<file path="config.mk">
export PLATFORM = asap7
export DESIGN_NAME = pulse_event_arbiter
export DESIGN_NICKNAME = d
export VERILOG_FILES = /design/src/rtl/pulse_arb_pkg.sv /design/src/rtl/rising_edge_capture.sv /design/src/rtl/pulse_event_arbiter.sv
export SDC_FILE = /design/constraint.sdc
export NUM_CORES = 1
export LEC_CHECK = 0
export BUFFER_PORTS_ARGS = -buffer_cell BUFx3_ASAP7_75t_R
export CORE_MARGIN = 1
export CORE_UTILIZATION = 55
export CORNER = WC
export CTS_BUF_LIST = BUFx8_ASAP7_75t_R
export CTS_CLUSTER_DIAMETER = 10
export DETAILED_ROUTE_END_ITERATION = 10
export PLACE_DENSITY_LB_ADDON = 0.1
export REMOVE_ABC_BUFFERS = 1
export SKIP_LAST_GASP = 1
export SYNTH_ARGS = -nofsm -noshare
export SYNTH_HDL_FRONTEND = slang
export SYNTH_SLANG_ARGS = --single-unit
</file>
<file path="constraint.sdc">
# times in ps, capacitances in fF
create_clock -name clk -period 610 [get_ports clk]
set_input_delay 61 -clock clk [delete_from_list [all_inputs] [get_ports clk]]
set_output_delay 61 -clock clk [all_outputs]
set_load 5 [all_outputs]
</file>
<file path="src/rtl/pulse_arb_pkg.sv">
// Shared types, default sizes and the round-robin pick helper for pulse_event_arbiter.
package pulse_arb_pkg;

    localparam int DEF_N_CH  = 4;
    localparam int DEF_CNT_W = 8;
    localparam int MAX_CH    = 16;

    typedef enum logic {
        SLOT_EMPTY,
        SLOT_OFFER
    } slot_state_t;

    typedef struct packed {
        logic       found;
        logic [3:0] idx;
    } rr_pick_t;

    // First set bit at or after ptr, wrapping within the n_ch live channels.
    function automatic rr_pick_t rr_pick(input logic [MAX_CH-1:0] pend,
                                         input int ptr,
                                         input int n_ch);
        rr_pick_t   r;
        int         idx;
        logic [3:0] sel;
        r = '0;
        for (int k = 0; k < MAX_CH; k++) begin
            idx = ptr + k;
            if (idx >= n_ch) idx = idx - n_ch;
            sel = 4'(idx);
            if (k < n_ch && !r.found && pend[sel]) begin
                r.found = 1'b1;
                r.idx   = sel;
            end
        end
        return r;
    endfunction

endpackage

</file>
<file path="src/rtl/rising_edge_capture.sv">
// One channel of level-to-pulse: remembers the previous level and flags a 0->1 step.
module rising_edge_capture (
    input  logic clk,
    input  logic reset,
    input  logic x_i,
    output logic rise_o
);

    logic prev_q;

    // NOTE: clocked state is written with <= so every flop samples pre-edge values.
    always_ff @(posedge clk or posedge reset) begin
        if (reset) prev_q <= 1'b0;
        else       prev_q <= x_i;
    end

    assign rise_o = x_i & ~prev_q;

endmodule

</file>
<file path="src/rtl/pulse_event_arbiter.sv">
// Latches rising edges per channel and serialises them round-robin onto a valid/ready port.
// Define PULSE_ARB_DROP_CNT_EN to add the saturating drop_cnt output.
module pulse_event_arbiter
    import pulse_arb_pkg::*;
#(
    parameter int N_CH = DEF_N_CH
`ifdef PULSE_ARB_DROP_CNT_EN
    , parameter int CNT_W = DEF_CNT_W
`endif
) (
    input  logic                    clk,
    input  logic                    reset,
    input  logic [N_CH-1:0]         X,
    input  logic                    out_ready,
    output logic                    out_valid,
    output logic [$clog2(N_CH)-1:0] out_id,
    output logic [N_CH-1:0]         pending,
    output logic                    overflow
`ifdef PULSE_ARB_DROP_CNT_EN
    , output logic [CNT_W-1:0]      drop_cnt
`endif
);

    localparam int ID_W = $clog2(N_CH);

    logic [N_CH-1:0] rise;
    logic [N_CH-1:0] pending_q, pending_d;
    logic [N_CH-1:0] grant_oh;
    logic [N_CH-1:0] dropped;
    logic [ID_W-1:0] id_q, id_d;
    logic [ID_W-1:0] rr_q, rr_d;
    logic            overflow_q, overflow_d;
    logic            load;
    slot_state_t     state_q, state_d;
    rr_pick_t        pick;

    for (genvar i = 0; i < N_CH; i++) begin : g_cap
        rising_edge_capture u_cap (
            .clk    (clk),
            .reset  (reset),
            .x_i    (X[i]),
            .rise_o (rise[i])
        );
    end

    // NOTE: every signal gets a default first so no path through the block infers a latch.
    always_comb begin
        state_d  = state_q;
        id_d     = id_q;
        rr_d     = rr_q;
        grant_oh = '0;
        load     = (state_q == SLOT_EMPTY) || out_ready;
        pick     = rr_pick(MAX_CH'(pending_q), int'(rr_q), N_CH);
        if (load) begin
            if (pick.found) begin
                state_d  = SLOT_OFFER;
                id_d     = ID_W'(pick.idx);
                grant_oh = N_CH'(1) << pick.idx;
                rr_d     = (int'(pick.idx) == N_CH - 1) ? '0 : ID_W'(pick.idx) + 1'b1;
            end else begin
                state_d = SLOT_EMPTY;
            end
        end
    end

    // An edge on a bit that stays pending past this cycle has nowhere to go.
    assign dropped    = rise & pending_q & ~grant_oh;
    assign pending_d  = (pending_q & ~grant_oh) | rise;
    assign overflow_d = overflow_q | (|dropped);

    always_ff @(posedge clk or posedge reset) begin
        if (reset) begin
            state_q    <= SLOT_EMPTY;
            id_q       <= '0;
            rr_q       <= '0;
            pending_q  <= '0;
            overflow_q <= 1'b0;
        end else begin
            state_q    <= state_d;
            id_q       <= id_d;
            rr_q       <= rr_d;
            pending_q  <= pending_d;
            overflow_q <= overflow_d;
        end
    end

    assign out_valid = (state_q == SLOT_OFFER);
    assign out_id    = id_q;
    assign pending   = pending_q;
    assign overflow  = overflow_q;

`ifdef PULSE_ARB_DROP_CNT_EN
    localparam logic [CNT_W-1:0] CNT_MAX = '1;

    logic [CNT_W-1:0] cnt_q, cnt_d;
    logic [CNT_W+4:0] cnt_sum;

    always_comb begin
        cnt_sum = {5'b0, cnt_q};
        for (int i = 0; i < N_CH; i++) cnt_sum = cnt_sum + (CNT_W+5)'(dropped[i]);
        cnt_d = (cnt_sum > {5'b0, CNT_MAX}) ? CNT_MAX : cnt_sum[CNT_W-1:0];
    end

    always_ff @(posedge clk or posedge reset) begin
        if (reset) cnt_q <= '0;
        else       cnt_q <= cnt_d;
    end

    assign drop_cnt = cnt_q;
`endif

endmodule

</file>
==> results of run 1 <==
[flip-flops by register name (all words and copies together), names as in the netlist]
signal              cells
out_id                  2
out_valid               1
overflow                1
rr_q                    2
g_cap.u_cap.prev_q      4
pending                 4
[layout make-up]
class,instances,area share [%]
tie cells,14,4.60
inverters,10,3.94
well taps,30,6.57
repair buffers,15,9.75
clock buffers,3,3.94
multi-input cells,36,31.3
flip-flops and latches,14,39.9
[metal layers]
metal / vias up / GRT usage [%] / part of all wire [%]
M1: 263 / - / -
M2: 373 / 13.1 / 36
M3: 62 / 10.7 / 49
M4: 13 / 2.27 / 9.9
M5: 0 / 3.48 / 5.0
M6: 0 / 0 / 0
M7: - / 0 / 0
[power by group through the flow]
stage	sequential [W]	combinational [W]	clock (W)
finish	0.0000384	0.0000562	0.0000197
global route	0.0000389	0.0000583	0.0000206
CTS	0.0000383	0.0000561	0.0000197
detailed placement	0.0000387	0.0000554	0
global placement	0.0000385	0.0000547	0
floorplan	0.0000375	0.0000445	0
[final timing paths]
check,from,to,cells past startpoint
max in group asynchronous,reset,out_valid,2
min in group asynchronous,reset,out_id[1],2
setup reg to reg,pending[1],overflow,5
hold reg to reg,g_cap[0].u_cap.prev_q,pending[0],1
hold / removal,X[1],g_cap[1].u_cap.prev_q,1
setup / recovery,pending[1],overflow,5
[kinds of logic after synthesis]
group / after synthesis
buffers and inverters: 12
other: 1
DFF: 14
and+or+nand+nor: 18
AOI/OAI and AO/OA: 18
[repair_timing]
item | 4_1_cts | 5_1_grt
endpoints found under the hold margin | 0 | 1
hold buffers | 0 | 1
setup buffers | 0 | 0
endpoints found under the setup margin | 0 | 0
[worst max-delay path: cells and delay by family (launching register included)]
family	cells	cell delay, ps
and+or+nand+nor	2	127
DFF	1	137
AOI/OAI and AO/OA	3	144
[through the flow]
| stage | cell area (µm²) | power (W) | setup slack (ps) | hold WS [ps] | util [%] |
|---|---|---|---|---|---|
| 3_5_place_dp | 12.7 | 0.0000941 | 196 | 67.7 | 73.6 |
| 5_1_grt | 13.3 | 0.000118 | 181 | 0.697 | 77.0 |
| 6_report | 13.3 | 0.000114 | 194 | 1.28 | 77.0 |
| 4_1_cts | 13.2 | 0.000114 | 196 | 1.55 | 76.6 |
| 3_3_place_gp | 12.7 | 0.0000932 | 199 | 67.5 | 73.6 |
| 2_1_floorplan | 10.6 | 0.0000820 | 202 | 42.1 | - |
[Yosys cell counts (all sizes together), types with 3 or more instances]
cell type	instances	area, µm²
INV	10	0.525
AO22	3	0.408
AND4	3	0.306
DFFASRHQN	14	5.31
NAND2	4	0.350
AOI22	3	0.437
AO21	5	0.437
==> results.cfg, run 1 <==
[run_status]
status = completed

[sta]
rsz0062_at_grt = no
tns_ps = 0
finalSetupViolCount = 0
hold_viol = 0
drv_slew = 0
skew_ps = 1.71
timing.fmax_mhz = 2400
slew_headroom_pct = 44.1
min_period_over_period_pct = 68.3
min_period_ps = 416
worst_pin_slew_ps = 179

[critical_path]
r2r_slack_ps = 194
slowest_stage = DFFASRHQNx1
max_stage_delay_ps = 137
worstSetupStartpointType = flip-flop
cp.required_ps = 663
crit_type = flip-flop to flip-flop
endpoint_kind = flip-flop
worstPathMaxFanout = 7
crit_chain = AO221x1 -> AOI22x1 -> AND2x4 -> AOI211x1 -> OR5x1
arrival_ps = 470

[detailed_routing]
antenna_left = 0
wl_m3_um = 89
m4_length_um = 18
vias = 711
drc = 0
wl_m2_um = 65
drtIter0Drc = 19
drtPass1Iterations = 2
wl_um = 181
wl_per_cell_um = 1.48
routed_via_density = 5.83

[clock_tree]
cts_tree = done
cts_buffers = 3
htreeDepth = 1
clockBufferDepth = 2
cts_root_buf = BUFx8
cts-resized-gates = 0
cts.sinks = 14
clk_pin_slew_ps = 18
clk_latency_ps = 61

[cells_and_area]
fill_cells = 81
regArea_um2 = 5.31
fin_cells = 122
n_antenna_cell = 0
multi_input_area_um2 = 4.17
drive_gt1_share_pct = 30.4
nets = 101
syn_to_final_growth_pct = 29.1
layout_common_cells = DFFASRHQNx1, TIEHIx1, BUFx3, INVx1, AO21x1

[power]
switching_share_pct = 40.9
power.density_mw_per_mm2 = 8580
p_leak_nw = 117
power.share.clock_pct = 17.2
irDropWorstVdd_mv = 3.07
p_int_w = 0.0000673
switching_power_w = 0.0000467
seqPwrFrac_pct = 33.6
comb_power_share_pct = 49.2

[global_route]
first_global_vias = 662
grt_overflow = 0
grt_max_degree = 15
grt_pass1_wl_um = 296
track_usage_pct = 5.95

[yosys]
seq_area_frac_synth_pct = 51.5
avgSynthCellArea_um2 = 0.164
synth_comb_area_leader = compound AO/OA/AOI/OAI gates
synth_compound_area_share_pct = 21.4
ys_types = 25
async_reset_ff_share_pct = 100
synth_cells = 63
synth_xor_xnor_area_share_pct = 0
synthSimpleGateAreaFrac_pct = 19.1
synth_top_flop_cell = DFFASRHQNx1
synthAdderAreaFrac_pct = 0
ys_seq_elements = 14
yosysWarnings = 1
syn-cell-area_um2 = 10.3

[floorplan]
dieHeight_um = 6.33
die_w_um = 6.33
core_area_um2 = 17.3
rows = 15
dieArea_um2 = 40.1
start_util_pct = 59.7
ios = 15

[hold_path]
hold_class = input port to flip-flop

[placement]
dp.cells = 118
port_buffers = 14
place_hpwl_um = 138
gp_congestion = 0.501

[flow_run]
drv_cap = 0
Note: power is estimated with default switching activity, not from simulation.
==> inputs of run 2 (changes only) <==
clock period = 384 ps   (was 610 ps; I/O delays follow)
==> results.cfg, run 2 (synthesis gave the netlist of run 1 again) <==
[run_status]
violations = negative setup slack
status = finished, violations left

[cells_and_area]
regArea_um2 = 5.31
nets = 117
drive_gt1_share_pct = 41.3
syn_to_final_growth_pct = 42.3
fill_cells = 77
layout_common_cells = BUFx2, BUFx3, DFFASRHQNx1, TIEHIx1, INVx1
multi_input_area_um2 = 4.17
n_antenna_cell = 0
mostFrequentLayoutCell = BUFx2

[sta]
finalSetupViolCount = 2
rsz0062_at_grt = yes
worst_slack_ps = -5.78
slew_headroom_pct = 44.1
timing.fmax_mhz = 2570
drv_slew = 0
tns_ps = -6.83
hold_viol = 0
skew_ps = 1.57
worst_pin_slew_ps = 179
min_period_over_period_pct = 102
timing.hold.ws_ps = 4.68
min_period_ps = 390

[critical_path]
slowest_stage = DFFASRHQNx1
endpoint_kind = flip-flop
r2r_slack_ps = -6
worstPathMaxFanout = 5
crit_chain = OA21x2 -> OAI21x1 -> AOI22x1 -> OR3x1 -> AND4x1 -> OR5x1
crit_type = flip-flop to flip-flop
rr_worst_depth = 6
r2r_end = overflow
cp.required_ps = 436
worstSetupStartpointType = flip-flop
arrival_ps = 442
max_stage_delay_ps = 120
r2r_start = pending[1]

[flow_run]
drv_cap = 0

[clock_tree]
cts_tree = done
cts.sinks = 14
clk_latency_ps = 61
clk_pin_slew_ps = 19
htreeDepth = 1
cts_buffers = 3
clockBufferDepth = 2
cts_root_buf = BUFx8

[detailed_routing]
wl_m2_um = 73
vias = 810
wl_per_cell_um = 1.57
antenna_left = 0
drc = 0
drtPass1Iterations = 2
m4_length_um = 19
wl_um = 218
drtIter0Drc = 7
wl_m3_um = 114
routed_via_density = 5.83

[placement]
port_buffers = 14
gp_congestion = 0.481
place_hpwl_um = 141

[power]
p_int_w = 0.000129
comb_power_share_pct = 54.9
switching_power_w = 0.0000817
switching_share_pct = 38.8
p_total_w = 0.000211
power.share.clock_pct = 18.4
irDropWorstVdd_mv = 5.06
power.density_mw_per_mm2 = 14400
seqPwrFrac_pct = 26.7
p_leak_nw = 138

[global_route]
first_global_vias = 734
grt_pass1_wl_um = 347
grt_overflow = 0
track_usage_pct = 6.89
grt_max_degree = 15

[floorplan]
core_area_um2 = 17.3
die_w_um = 6.33
dieHeight_um = 6.33
dieArea_um2 = 40.1
rows = 15
ios = 15
start_util_pct = 59.7

[hold_path]
min_to = g_cap[3].u_cap.prev_q
hp-start = X[3]
hold_class = input port to flip-flop
hold_path_depth = 2
==> run 2: critical path, delay by kind of cell (launching register included) <==
family / cells / cell delay (ps)
flops: 1 / 120
compound gates: 3 / 103
simple gates: 3 / 157
==> run 2: timing repair <==
action,CTS,global route
pin swaps,3,8
setup buffers,1,4
hold buffers,4,0
gates resized for setup,0,1
endpoints found under the hold margin,4,0
endpoints found under the setup margin,2,2
==> run 2: per-layer routing <==
metal	share of wire (%)	vias up	GRT usage (%)
M5	5.0	0	3.69
M6	0	0	0
M2	33	444	14.4
M7	0	-	0
M1	-	296	-
M4	8.7	12	2.06
M3	52	58	13.7
==> run 2: layout make-up <==
cell class / count / share of cell area (%)
Sequential cell: 14 / 36.2
Multi-Input combinational cell: 36 / 28.4
Timing Repair Buffer: 31 / 16.9
Tap cell: 30 / 5.96
Clock buffer: 4 / 4.77
Tie cell: 14 / 4.17
Inverter: 10 / 3.58
==> run 2: power groups by stage <==
stage	combinational (W)	clock, W	sequential [W]
2_1_floorplan	0.0000706	0	0.0000596
3_3_place_gp	0.000103	0	0.0000563
3_5_place_dp	0.000104	0	0.0000564
4_1_cts	0.000108	0.0000389	0.0000558
5_1_grt	0.000120	0.0000400	0.0000564
6_report	0.000116	0.0000388	0.0000562
==> run 2: how the worst max path moves through the flow <==
stage                          start       end  slack, ps  depth (start not counted)
after floorplan           pending[1]  overflow        -24                          6
after global placement    pending[1]   rr_q[1]          2                          6
after detailed placement  pending[1]   rr_q[1]       -0.9                          6
after CTS                 pending[1]  overflow          1                          5
after global routing      pending[1]  overflow         -9                          6
final                     pending[1]  overflow         -6                          6
==> run 2: stage by stage <==
step | util, % | instances | instance area (µm²) | worst slack, ps
floorplan | - | 74 | 10.6 | -24.2
global placement | 77.0 | 126 | 13.3 | 2.28
detailed placement | 77.0 | 126 | 13.3 | -0.915
CTS | 83.1 | 135 | 14.4 | 1.38
global route | 84.9 | 139 | 14.7 | -8.85
finish | 84.9 | 139 | 14.7 | -5.78
==> inputs of run 3 (changes only) <==
CORE_MARGIN = 1.2   (was 1)
SYNTH_HIERARCHICAL = 1   (was not set)
SYNTH_MINIMUM_KEEP_SIZE = 0   (was not set)
==> results.cfg, run 3 <==
[run_status]
status = completed

[cells_and_area]
regArea_um2 = 5.31
drive_gt1_share_pct = 41.0
syn_to_final_growth_pct = 32.3
n_antenna_cell = 0
nets = 126
layout_common_cells = BUFx3, DFFASRHQNx1, TIEHIx1, INVx1, BUFx2
fin_cells = 149
mostFrequentLayoutCell = BUFx3
multi_input_area_um2 = 5.22
fill_cells = 101

[placement]
port_buffers = 14
gp_congestion = 0.471
dp.cells = 140
place_hpwl_um = 168

[sta]
finalSetupViolCount = 0
skew_ps = 1.41
min_period_ps = 374
min_period_over_period_pct = 97.5
timing.fmax_mhz = 2670
timing.hold.ws_ps = 5.19
rsz0062_at_grt = yes
drv_slew = 0
hold_viol = 0
worst_pin_slew_ps = 133
slew_headroom_pct = 58.4

[yosys]
ys_seq_elements = 14
synth_cells = 81
synthSimpleGateAreaFrac_pct = 18.1
seq_area_frac_synth_pct = 45.4
yosysWarnings = 36
synth_xor_xnor_area_share_pct = 1.37
synth_compound_area_share_pct = 25.1
synthAdderAreaFrac_pct = 0
synth_comb_area_leader = compound AO/OA/AOI/OAI gates
synth_largest_area_cell = DFFASRHQNx1
yosys-top-cells-area = DFFASRHQNx1, AO21x1, OA31x2, AND2x4, INVx1
synth_most_common_cell = DFFASRHQNx1
async_reset_ff_share_pct = 100
synth_top_flop_cell = DFFASRHQNx1
syn-cell-area_um2 = 11.7
avgSynthCellArea_um2 = 0.144
synth_common_cells = DFFASRHQNx1, INVx1, AO21x1
yosysTopAreaCellShare_pct = 45.4
ys_types = 27

[clock_tree]
cts_buffers = 3
htreeDepth = 1
clockBufferDepth = 2
cts_root_buf = BUFx8
cts_tree = done
clk_pin_slew_ps = 18
clk_latency_ps = 60
post-cts-setup-buffers = 0
cts.sinks = 14

[floorplan]
rows = 16
core_area_um2 = 19.6
dieArea_um2 = 49.1
die_w_um = 7.01
ios = 15
start_util_pct = 59.6
dieHeight_um = 7.01

[power]
irDropWorstVdd_mv = 5.13
comb_power_share_pct = 56.2
switching_power_w = 0.0000800
switching_share_pct = 40.8
p_int_w = 0.000116
p_leak_nw = 148
power.share.clock_pct = 16.0
seqPwrFrac_pct = 27.8
power.density_mw_per_mm2 = 12700

[global_route]
grt_max_degree = 12
grt_pass1_wl_um = 393
grt_overflow = 0
track_usage_pct = 6.44
first_global_vias = 843

[detailed_routing]
wl_um = 229
drc = 0
drtPass1Iterations = 2
wl_per_cell_um = 1.54
antenna_left = 0
routed_via_density = 5.91
vias = 880
drtIter0Drc = 16

[critical_path]
rr_worst_depth = 6
worstPathMaxFanout = 6
r2r_slack_ps = 10
cp.required_ps = 415
r2r_end = rr_q[1]
arrival_ps = 406
crit_type = flip-flop to flip-flop
worstSetupStartpointType = flip-flop
r2r_start = pending[1]
endpoint_kind = flip-flop

[hold_path]
hold_class = input port to flip-flop
min_to = g_cap[1].u_cap/prev_q
hp-start = X[1]
hold_path_depth = 2

[flow_run]
drv_cap = 0
## run 3: through the flow
stage          cell area (µm²)  total power (W)  setup WS, ps  TNS (ps)  util [%]
4_1_cts                   15.4         0.000194          1.44         0      78.6
2_1_floorplan             11.8         0.000134         -20.3     -25.6         -
3_5_place_dp              14.4         0.000162          2.02         0      73.7
3_3_place_gp              14.4         0.000159          7.54         0      73.7
5_1_grt                   15.5         0.000204        -0.595    -0.595      78.9
6_report                  15.5         0.000196          9.72         0      78.9
## run 3: cell families (layout without fill, tap and decap cells)
| logic type | count (synthesis) | count (layout) |
|---|---|---|
| buffers and inverters | 17 | 44 |
| xor gates and xnor gates | 1 | 1 |
| AOI/OAI and AO/OA | 23 | 23 |
| other | 5 | 14 |
| DFF | 14 | 14 |
| and+or+nand+nor | 21 | 21 |
## run 3: timing repair
| item | 4_1_cts | 5_1_grt |
|---|---|---|
| endpoints found under the hold margin | 9 | 0 |
| endpoints found under the setup margin | 0 | 5 |
| resized for setup | 0 | 4 |
| hold buffers | 6 | 0 |
## run 3: cell type report
cell class | instances | share of cell area [%]
Sequential cell | 14 | 34.3
Multi-Input combinational cell | 45 | 33.8
Timing Repair Buffer | 27 | 14.3
Tap cell | 32 | 6.04
Inverter | 14 | 4.15
Tie cell | 14 | 3.96
Clock buffer | 3 | 3.40
## run 3: how the worst max path moves through the flow
stage                          end  startpoint  slack, ps
after detailed placement  overflow     rr_q[1]          2
final                      rr_q[1]  pending[1]         10
after global placement    overflow  pending[0]          8
after CTS                 overflow     rr_q[1]          1
after global routing       rr_q[1]  pending[1]       -0.6
after floorplan           overflow  pending[3]        -20
## run 3: layer usage
layer | vias up | track usage [%] | wire length [µm]
M1 | 323 | - | -
M7 | - | 0 | 0
M2 | 463 | 12.5 | 73
M3 | 78 | 13.1 | 114
M6 | 0 | 0 | 0
M4 | 16 | 1.85 | 24
M5 | 0 | 4.23 | 16
## run 3: worst max-delay path, stage by stage (launching register included)
cell and delay (ps):
DFFASRHQNx1 96, BUFx3 44, INVx2 24, OAI21x1 25, AO221x2 74, XNOR2x2 50
OA21x2 30
## run 3: power groups by stage
stage | registers [W] | clock network, W | logic (W)
after global placement | 0.0000547 | 0 | 0.000105
after global routing | 0.0000554 | 0.0000326 | 0.000116
final | 0.0000545 | 0.0000314 | 0.000110
after detailed placement | 0.0000550 | 0 | 0.000107
after floorplan | 0.0000585 | 0 | 0.0000759
after CTS | 0.0000544 | 0.0000315 | 0.000108
